### src/rtl/dma_bus_scheduler.sv
// DMA bus scheduler: copies LENGTH bytes from {src_hi,idx}
// to OAM_BASE+idx, owning the shared memory bus meanwhile.
module dma_bus_scheduler #(
  parameter logic [15:0] DMA_REG_ADDR = 16'hFF46,
  parameter logic [15:0] OAM_BASE     = 16'hFE00,
  parameter int          LENGTH       = 160
) (
  input  logic        clock,
  input  logic        reset_n,
  input  logic [15:0] cpu_A,
  input  logic [7:0]  cpu_Do,
  input  logic        cpu_wr_n,
  input  logic        cpu_rd_n,
  input  logic        cpu_cs_n,
  output logic [7:0]  cpu_Di,
  output logic [15:0] mem_A,
  output logic [7:0]  mem_Do,
  output logic        mem_wr_n,
  output logic        mem_rd_n,
  output logic        mem_cs_n,
  input  logic [7:0]  mem_Di,
  output logic        dma_active
);

  typedef enum logic [1:0] {
    IDLE  = 2'd0,
    READ  = 2'd1,
    WRITE = 2'd2
  } state_t;

  localparam logic [7:0] LAST = 8'(LENGTH - 1);

  state_t     state_q, state_d;
  logic [7:0] src_hi_q, src_hi_d;
  logic [7:0] idx_q, idx_d;
  logic [7:0] latch_q, latch_d;
  logic       prev_wr_q, prev_wr_d;

  logic reg_hit;
  logic reg_wr;
  logic trigger;

  assign reg_hit = !cpu_cs_n && (cpu_A == DMA_REG_ADDR);
  assign reg_wr  = reg_hit && !cpu_wr_n;
  assign trigger = reg_wr && !prev_wr_q;

  // State register and transfer bookkeeping
  always_ff @(posedge clock or negedge reset_n) begin
    if (!reset_n) begin
      state_q   <= IDLE;
      src_hi_q  <= 8'h00;
      idx_q     <= 8'h00;
      latch_q   <= 8'h00;
      prev_wr_q <= 1'b0;
    end else begin
      state_q   <= state_d;
      src_hi_q  <= src_hi_d;
      idx_q     <= idx_d;
      latch_q   <= latch_d;
      prev_wr_q <= prev_wr_d;
    end
  end

  // Next state: read/write alternation; a fresh trigger restarts
  always_comb begin
    state_d   = state_q;
    src_hi_d  = src_hi_q;
    idx_d     = idx_q;
    latch_d   = latch_q;
    prev_wr_d = reg_wr;
    unique case (state_q)
      READ: begin
        latch_d = mem_Di;
        state_d = WRITE;
      end
      WRITE: begin
        if (idx_q == LAST) begin
          state_d = IDLE;
        end else begin
          idx_d   = idx_q + 8'd1;
          state_d = READ;
        end
      end
      default: ;
    endcase
    if (trigger) begin
      src_hi_d = cpu_Do;
      idx_d    = 8'h00;
      state_d  = READ;
    end
  end

  // Bus mux: DMA owns the bus outside IDLE, else CPU pass-through
  always_comb begin
    mem_A    = cpu_A;
    mem_Do   = cpu_Do;
    mem_wr_n = cpu_wr_n;
    mem_rd_n = cpu_rd_n;
    mem_cs_n = cpu_cs_n | reg_hit;
    cpu_Di   = 8'hFF;
    unique case (state_q)
      READ: begin
        mem_A    = {src_hi_q, idx_q};
        mem_cs_n = 1'b0;
        mem_rd_n = 1'b0;
        mem_wr_n = 1'b1;
      end
      WRITE: begin
        mem_A    = OAM_BASE + {8'h00, idx_q};
        mem_Do   = latch_q;
        mem_cs_n = 1'b0;
        mem_wr_n = 1'b0;
        mem_rd_n = 1'b1;
      end
      default: cpu_Di = mem_Di;
    endcase
    if (reg_hit && !cpu_rd_n) begin
      cpu_Di = src_hi_q;
    end
  end

  assign dma_active = (state_q != IDLE);

endmodule

### config.mk
export PLATFORM = ihp-sg13g2
export DESIGN_NAME = dma_bus_scheduler
export DESIGN_NICKNAME = d
export VERILOG_FILES = /design/src/rtl/dma_bus_scheduler.sv
export SDC_FILE = /design/constraint.sdc
export NUM_CORES = 1
export LEC_CHECK = 0
export BUFFER_PORTS_ARGS = -buffer_cell sg13g2_buf_2
export CORE_UTILIZATION = 50
export CTS_BUF_LIST = sg13g2_buf_8
export DETAILED_ROUTE_END_ITERATION = 16
export GPL_TIMING_DRIVEN = 0
export PLACE_DENSITY = 0.86
export SYNTH_ARGS = -nofsm -noshare
export SYNTH_HDL_FRONTEND = slang
export SYNTH_SLANG_ARGS = --single-unit
### constraint.sdc
create_clock -name clock -period 1.2 [get_ports clock]
set_input_delay 0.12 -clock clock [delete_from_list [all_inputs] [get_ports clock]]
set_output_delay 0.12 -clock clock [all_outputs]
set_load 0.1 [all_outputs]
==> results of run 1 <==
-- path summary, 6_finish.rpt --
| path | slack [ns] | cells past startpoint | from | end |
|---|---|---|---|---|
| worst max-delay path | -0.11 | 6 | state_q[0]$_DFFE_PN0P_ | cpu_Di[5] |
| worst min register to register | 0.32 | 1 | latch_q[1]$_DFFE_PN0P_ | latch_q[1]$_DFFE_PN0P_ |
| worst min-delay path | 0.15 | 2 | cpu_wr_n | prev_wr_q$_DFF_PN0_ |
| max in group asynchronous | 0.61 | 3 | reset_n | latch_q[2]$_DFFE_PN0P_ |
| worst max register to register | 0.06 | 6 | idx_q[2]$_DFFE_PN0P_ | idx_q[5]$_DFFE_PN0P_ |
| min in group asynchronous | 0.45 | 3 | reset_n | idx_q[6]$_DFFE_PN0P_ |
-- flip-flops by register name (all words and copies together) (netlist names) --
signal / count
src_hi_q: 8
idx_q: 8
latch_q: 8
state_q: 2
prev_wr_q: 1
-- timing repair --
action	in CTS	in global routing
pin swaps	2	9
setup buffers	5	16
gates cloned	0	0
hold buffers	0	0
gates resized for setup	69	28
setup endpoints to repair	37	39
-- critical path, delay by kind of cell, from the launching register on --
| kind | cells | cell delay, ns |
|---|---|---|
| simple gates | 3 | 0.36 |
| flops | 1 | 0.26 |
| buf+inv | 2 | 0.26 |
| mux | 1 | 0.17 |
-- cell families (layout without fill, tap and decap cells) --
| kind of cell | count (synthesis) | in the layout | share of synthesized area |
|---|---|---|---|
| and+or+nand+nor | 54 | 54 | 0.170 |
| DFF | 27 | 27 | 0.414 |
| buffers and inverters | 25 | 135 | 0.0760 |
| xor gates and xnor gates | 2 | 2 | 0.00908 |
| muxes | 41 | 41 | 0.237 |
| AOI/OAI and AO/OA | 32 | 32 | 0.0952 |
-- routing by layer --
layer | up-vias | global-route usage | wire, microns
Metal5 | - | 0 | 9
Metal4 | 2 | 0.0117 | 815
Metal3 | 109 | 0.123 | 3540
Metal2 | 932 | 0.256 | 5530
Metal1 | 882 | - | -
-- power by group through the flow --
stage	clock network (uW)	logic [uW]	registers, uW
floorplan	0	199	1280
global placement	0	293	1280
detailed placement	0	301	1280
CTS	533	351	1270
global route	574	383	1280
finish	533	368	1270
-- metrics by stage --
| stage | hold WS [ns] | util | setup slack [ns] |
|---|---|---|---|
| after CTS | 0.119 | 0.764 | -0.148 |
| final | 0.148 | 0.815 | -0.106 |
| after global routing | 0.152 | 0.815 | -0.166 |
| after detailed placement | 0.279 | 0.659 | -0.586 |
| after global placement | 0.276 | 0.644 | -0.127 |
| after floorplan | 0.176 | - | -0.00857 |
-- final cells by class --
type	count	area share
Buffer	9	0.0395
Inverter	15	0.0181
Multi-Input combinational cell	129	0.338
Clock buffer	5	0.0240
Timing Repair Buffer	105	0.309
Sequential cell	27	0.270
Clock inverter	1	0.00111
-- placed cells by master, fill, tap and decap left out, types with 2 or more instances in the layout --
cell,netlist,layout
inv_1,15,14
o21ai_1,5,5
nand2_1,4,4
a21oi_2,0,2
a22oi_1,8,8
buf_16,1,4
or3_1,5,5
nor2_1,14,14
xor2_1,2,2
mux2_2,7,8
dfrbpq_2,0,2
nor4_2,3,3
nand2b_2,0,2
buf_8,2,41
nand3_1,5,5
buf_4,2,9
and4_1,3,2
buf_1,3,21
dfrbpq_1,27,25
buf_2,2,44
or2_1,8,8
mux2_1,34,33
a21oi_1,19,17
nand4_1,4,4
==> flow_summary.yaml, run 1 <==
status:
  status: "finished, violations left"
  violations: "negative setup slack"
clock_tree:
  cts_root_buffer: "buf_8"
  insertion_delay_ns: 0.15
  tritoncts: "built"
  cts-buffers-inserted: 5
  cts_buffer_depth: 2
  cts.sinks: 27
  htree_levels: 2
  cts.clk_slew.worst_paths_ns: 0.03
worst_setup_path:
  crit_chain: "nand2b_2, nand2_2, buf_2, or2_1, mux2_1, buf_8"
  crit_arrival_ns: 1.19
  critical_path_required_ns: 1.08
  end_kind: "primary output"
  crit_path_start_kind: "flop"
  cpPeakStageDelay_ns: 0.26
  critPathKind: "reg2out"
  crit_path_top_delay_cell: "dfrbpq_1"
  crit_path_max_fanout: 7
pwr:
  max-vdd-ir-drop_mv: 4.08
  power_leakage_uw: 0.133
  clkPwrFrac: 0.245
  power_frac_seq: 0.586
  p_int_uw: 1700
  switchingPower_uw: 476
  power_per_cell_area_mw_per_mm2: 443
  power.total_uw: 2180
  swShare: 0.219
  p_comb_frac: 0.169
sta:
  final-hold-violation-count: 0
  max-slew-margin-rel: 0.900
  finalSetupTns_ns: -0.851
  worst_pin_slew_ns: 0.251
  drv_fanout: 0
  maxSlewViolCount: 0
  max_freq_mhz: 766
  rsz0062_at_grt: "true"
  finalSetupViolCount: 16
  period_share: 1.09
  period_minus_slack_ns: 1.31
  finalWorstSetupSlack_ns: -0.106
  fin_skew_ns: 0.00174
layout:
  fillers: 189
  syn_to_final_growth_pct: 53.5
  multiInputGateArea_sq_mm: 0.00166
  final_net_count: 329
  drive_gt1_frac: 0.412
  insertedDiodeCount: 0
  seq_area_sq_mm: 0.00133
  final_cells: 291
  stdcell_area_sq_mm: 0.00491
route:
  via_per_inst: 6.62
  routed_wirelength_microns: 9890
  vias: 1925
  wl_per_cell_microns: 34.0
  first_pass_iters: 4
  antenna_left: 0
  drt_iter0_drc: 174
  drc: 0
grt:
  grt_max_degree: 9
  grt.overflow.total: 0
  grt_antenna_before_repair: 0
  grtUsageTotal: 0.0933
  grt_pass1_wl_microns: 13100
  grt_pass1_vias: 1820
placement:
  io_buffers: 72
  placed_area_sq_mm: 0.00397
  dp.cells: 266
  place_hpwl_microns: 6180
  gp_congestion: 0.506
synthesis:
  synth.avg_cell_area_sq_um: 17.7
  ys_warn_count: 1
  synth_flop_cell: "dfrbpq_1"
  yosys_register_bits: 27
  synth_common_cells: "34 x mux2_1, 27 x dfrbpq_1, 19 x a21oi_1, 15 x inv_1, 14 x nor2_1"
  syn_area_sq_mm: 0.00320
  synth_area_leaders: "dfrbpq_1 41%, mux2_1 19%, a21oi_1 5.4%"
  synth.most_common_cell: "mux2_1"
  synth.net_count: 218
  synth_cell_types: 27
  seq_area_frac_synth: 0.414
  synth_top_area_share: 0.414
  netlist_instances: 181
  synth_top_cell_by_area: "dfrbpq_1"
floorplanning:
  initial_core_util: 0.531
  io_pins: 73
  taps: 0
  dieArea_sq_mm: 0.0132
  die_x_microns: 115
  die_h_microns: 115
  rows: 20
  core_sq_mm: 0.00602
job:
  drv_cap: 0
min_path:
  min_path_type: "in2reg"
Power figures use the tool's default switching activity.
==> run 2, diff against run 1 <==
--- a/config.mk
+++ b/config.mk
@@ -12,4 +12,5 @@
 export GPL_TIMING_DRIVEN = 0
 export PLACE_DENSITY = 0.86
+export RECOVER_POWER = 50
 export SYNTH_ARGS = -nofsm -noshare
 export SYNTH_HDL_FRONTEND = slang
==> constraint.sdc (replaced) <==
create_clock -name clock -period 1.2 [get_ports clock]
set_input_delay 0 -clock clock [delete_from_list [all_inputs] [get_ports clock]]
set_output_delay 0 -clock clock [all_outputs]
set_load 0.1 [all_outputs]
==> flow_summary.yaml, run 2 (synthesis results as in run 1) <==
grt:
  grt.overflow.total: 0
  grt_pass1_wl_microns: 12200
  grt_antenna_before_repair: 0
  grt_max_degree: 9
  grt_pass1_vias: 1711
  grtUsageTotal: 0.0872
floorplanning:
  dieArea_sq_mm: 0.0132
  taps: 0
  die_h_microns: 115
  rows: 20
  io_pins: 73
  initial_core_util: 0.531
  die_x_microns: 115
  core_sq_mm: 0.00602
layout:
  final_common_cell: "buf_2"
  insertedDiodeCount: 0
  syn_to_final_growth_pct: 41.7
  multiInputGateArea_sq_mm: 0.00165
  final_cells: 285
  drive_gt1_frac: 0.379
  final_net_count: 323
  largestRegisters: "idx_q: 8 flops, latch_q: 8 flops, src_hi_q: 8 flops"
  mostFrequentLayoutCells: "47 x buf_2, 34 x mux2_1, 24 x dfrbpq_1"
  fillers: 233
  seq_area_sq_mm: 0.00133
route:
  drc: 0
  antenna_left: 0
  routed_wirelength_microns: 8810
  first_pass_iters: 4
  wl_per_cell_microns: 30.9
  wl_metal2_microns: 4820
  vias: 1827
  wl_metal4_microns: 832
  dr_wl_metal3_microns: 3160
  via_per_inst: 6.41
  drt_iter0_drc: 148
worst_setup_path:
  critPathKind: "reg2reg"
  crit_path_max_fanout: 8
  crit_arrival_ns: 1.20
  cpPeakStageDelay_ns: 0.22
  end_kind: "flop"
  critical_path_required_ns: 1.21
  reg2reg_depth: 6
  crit_path_start_kind: "flop"
  crit_chain: "and4_2, and4_1, buf_2, buf_4, o21ai_1, a21oi_1"
  crit_path_top_delay_cell: "dfrbpq_2"
sta:
  finalSetupTns_ns: 0
  finalSetupViolCount: 0
  period_minus_slack_ns: 1.19
  fin_skew_ns: 0.00134
  max_freq_mhz: 842
  max-slew-margin-rel: 0.831
  maxSlewViolCount: 0
  final-hold-violation-count: 0
  period_share: 0.990
  drv_fanout: 0
  worst_pin_slew_ns: 0.423
clock_tree:
  tritoncts: "built"
  cts-buffers-inserted: 5
  cts.sinks: 27
  cts_root_buffer: "buf_8"
  cts.clk_slew.worst_paths_ns: 0.03
  cts_buffer_depth: 2
  htree_levels: 2
  insertion_delay_ns: 0.14
pwr:
  power_per_cell_area_mw_per_mm2: 468
  power_leakage_uw: 0.142
  max-vdd-ir-drop_mv: 6.11
min_path:
  min_path_type: "in2reg"
  min_path_cells: 2
job:
  drv_cap: 0
placement:
  dp.cells: 266
  place_hpwl_microns: 6130
  gp_congestion: 0.497
  io_buffers: 72
status:
  status: "completed"
run 2: area by class of cell:
type                            instances  area share
Multi-Input combinational cell        129       0.363
Clock inverter                          1     0.00120
Clock buffer                            5      0.0260
Sequential cell                        27       0.293
Inverter                               15      0.0184
Timing Repair Buffer                   99       0.264
Buffer                                  9      0.0348
run 2: path summary, 6_finish.rpt:
check                                         end  slack [ns]              startpoint
setup / recovery             idx_q[5]$_DFFE_PN0P_        0.01    idx_q[0]$_DFFE_PN0P_
hold / removal             latch_q[5]$_DFFE_PN0P_        0.06               mem_Di[5]
setup reg to reg             idx_q[5]$_DFFE_PN0P_        0.01    idx_q[0]$_DFFE_PN0P_
hold reg to reg            latch_q[3]$_DFFE_PN0P_        0.32  latch_q[3]$_DFFE_PN0P_
max in group asynchronous  latch_q[2]$_DFFE_PN0P_        0.72                 reset_n
min in group asynchronous     prev_wr_q$_DFF_PN0_        0.37                 reset_n
run 2: through the flow:
| stage | hold WS [ns] | worst slack (ns) | instance area (sq um) | utilization | power [uW] |
|---|---|---|---|---|---|
| 2_1_floorplan | 0.0559 | 0.0136 | 3210 | - | 1470 |
| 3_3_place_gp | 0.149 | 0.0218 | 3860 | 0.641 | 1570 |
| 3_5_place_dp | 0.152 | -0.420 | 3950 | 0.656 | 1590 |
| 4_1_cts | 0.0493 | -0.0122 | 4380 | 0.728 | 2120 |
| 5_1_grt | 0.0542 | -0.0349 | 4530 | 0.753 | 2180 |
| 6_report | 0.0555 | 0.0126 | 4530 | 0.753 | 2120 |
run 2: critical path: cells and delay by family, from the launching register on:
kind                   cells  cell delay (ns)
DFF                        1             0.22
AOI/OAI and AO/OA          2             0.19
and+or+nand+nor            2             0.40
buffers and inverters      2             0.24
run 2: where the power goes:
part           internal, uW  switching (uW)  total (uW)
Sequential             1250            24.5        1280
Combinational           110             217         328
Clock                   310             207         517
run 2: repair_timing:
item	CTS	global route
setup buffers	11	4
setup endpoints to repair	36	37
hold buffers	1	0
gates resized for setup	36	27
cloned	0	0
pin swaps	1	2
endpoints found under the hold margin	1	0
run 2: metal layers:
| metal | GRT usage | share of wire | up-vias |
|---|---|---|---|
| Metal1 | - | - | 875 |
| Metal2 | 0.257 | 0.55 | 847 |
| Metal3 | 0.110 | 0.36 | 103 |
| Metal4 | 0 | 0.094 | 2 |
| Metal5 | 0 | 0.0010 | - |
==> run 3, diff against run 2 <==
Settings changed: RECOVER_POWER 50 to 25.
==> flow_summary.yaml, run 3 (synthesis results as in run 1) <==
floorplanning:
  taps: 0
  die_x_microns: 115
  rows: 20
  io_pins: 73
  initial_core_util: 0.531
  die_h_microns: 115
  dieArea_sq_mm: 0.0132
  core_sq_mm: 0.00602
pwr:
  switchingPower_uw: 449
  p_comb_frac: 0.155
  swShare: 0.212
  power_frac_seq: 0.601
  power_per_cell_area_mw_per_mm2: 468
  power.total_uw: 2120
  clkPwrFrac: 0.244
  p_int_uw: 1670
  max-vdd-ir-drop_mv: 6.11
  power_leakage_uw: 0.142
route:
  drc: 0
  vias: 1829
  antenna_left: 0
  wl_per_cell_microns: 30.9
  routed_wirelength_microns: 8820
  via_per_inst: 6.42
  first_pass_iters: 4
  drt_iter0_drc: 148
grt:
  grt.overflow.total: 0
  grtUsageTotal: 0.0872
  grt_pass1_wl_microns: 12200
  grt_pass1_vias: 1711
  grt_max_degree: 9
  grt_antenna_before_repair: 0
sta:
  final-hold-violation-count: 0
  holdWs_ns: 0.0550
  max-slew-margin-rel: 0.907
  max_freq_mhz: 841
  period_share: 0.991
  drv_fanout: 0
  finalWorstSetupSlack_ns: 0.0111
  finalSetupViolCount: 0
  worst_pin_slew_ns: 0.234
  maxSlewViolCount: 0
  fin_skew_ns: 0.00121
  period_minus_slack_ns: 1.19
status:
  status: "completed"
worst_setup_path:
  crit_path_max_fanout: 8
  crit_path_start_kind: "flop"
  critical_path_required_ns: 1.21
  critPathKind: "reg2reg"
  crit_arrival_ns: 1.20
  end_kind: "flop"
min_path:
  min_path_type: "in2reg"
clock_tree:
  htree_levels: 2
  cts-buffers-inserted: 5
  cts.clk_slew.worst_paths_ns: 0.03
  tritoncts: "built"
  insertion_delay_ns: 0.14
  cts_buffer_depth: 2
  cts.sinks: 27
  cts_root_buffer: "buf_8"
placement:
  preCtsSetupSlack_ns: -0.420
  io_buffers: 72
  gp_congestion: 0.497
  dp.cells: 266
  place_hpwl_microns: 6130
layout:
  syn_to_final_growth_pct: 41.8
  insertedDiodeCount: 0
  fillers: 232
  final_cells: 285
  final_net_count: 323
  largestRegisters: "idx_q: 8 flops, latch_q: 8 flops, src_hi_q: 8 flops"
  drive_gt1_frac: 0.382
  final_common_cell: "buf_2"
  mostFrequentLayoutCells: "48 x buf_2, 34 x mux2_1, 24 x dfrbpq_1"
job:
  drv_cap: 0
## run 3: changes by cell type in the layout (fill, tap and decap cells not counted)
cell / delta
buf_1: -1
buf_2: +1
## run 3: path summary, 6_finish.rpt
kind	cells after the start	from	endpoint	slack (ns)
setup / recovery	6	idx_q[0]$_DFFE_PN0P_	idx_q[5]$_DFFE_PN0P_	0.01
hold / removal	2	mem_Di[5]	latch_q[5]$_DFFE_PN0P_	0.06
setup reg to reg	6	idx_q[0]$_DFFE_PN0P_	idx_q[5]$_DFFE_PN0P_	0.01
hold reg to reg	1	latch_q[3]$_DFFE_PN0P_	latch_q[3]$_DFFE_PN0P_	0.32
max in group asynchronous	3	reset_n	idx_q[4]$_DFFE_PN0P_	0.72
min in group asynchronous	3	reset_n	state_q[0]$_DFFE_PN0P_	0.37
## run 3: area by class of cell
class                           count  area [sq um]  area share
Clock buffer                        5           118      0.0260
Buffer                              9           158      0.0348
Timing Repair Buffer               99          1200       0.264
Clock inverter                      1          5.44     0.00120
Inverter                           15          83.5      0.0184
Sequential cell                    27          1330       0.293
Multi-Input combinational cell    129          1650       0.363
## run 3: routing by layer
| layer | wire, microns | track usage | vias up |
|---|---|---|---|
| Metal1 | - | - | 875 |
| Metal2 | 4840 | 0.257 | 852 |
| Metal3 | 3150 | 0.110 | 100 |
| Metal4 | 820 | 0 | 2 |
| Metal5 | 9 | 0 | - |
## run 3: worst max-delay path, stage by stage (launching register included)
cell	delay (ns)
dfrbpq_2	0.22
and4_2	0.21
and4_1	0.19
buf_2	0.12
buf_4	0.12
o21ai_1	0.09
a21oi_1	0.10
## run 3: repair_timing
item | in CTS | in global routing
hold buffers | 1 | 0
setup buffers | 11 | 4
gates cloned | 0 | 0
gates resized for setup | 36 | 27
endpoints found under the setup margin | 36 | 37
endpoints found under the hold margin | 1 | 0
pin swaps | 1 | 2
## run 3: metrics by stage
step,utilization,TNS [ns],area (sq um)
final,0.753,0,4540
after global routing,0.753,-0.0663,4540
after CTS,0.728,-0.0122,4380
after detailed placement,0.656,-4.42,3950
after global placement,0.641,0,3860
after floorplan,-,0,3210
## run 3: power groups by stage
stage	clock, uW	sequential [uW]	combinational (uW)
2_1_floorplan	0	1280	199
3_3_place_gp	0	1280	293
4_1_cts	528	1270	319
5_1_grt	556	1280	344
6_report	518	1280	328
3_5_place_dp	0	1280	302
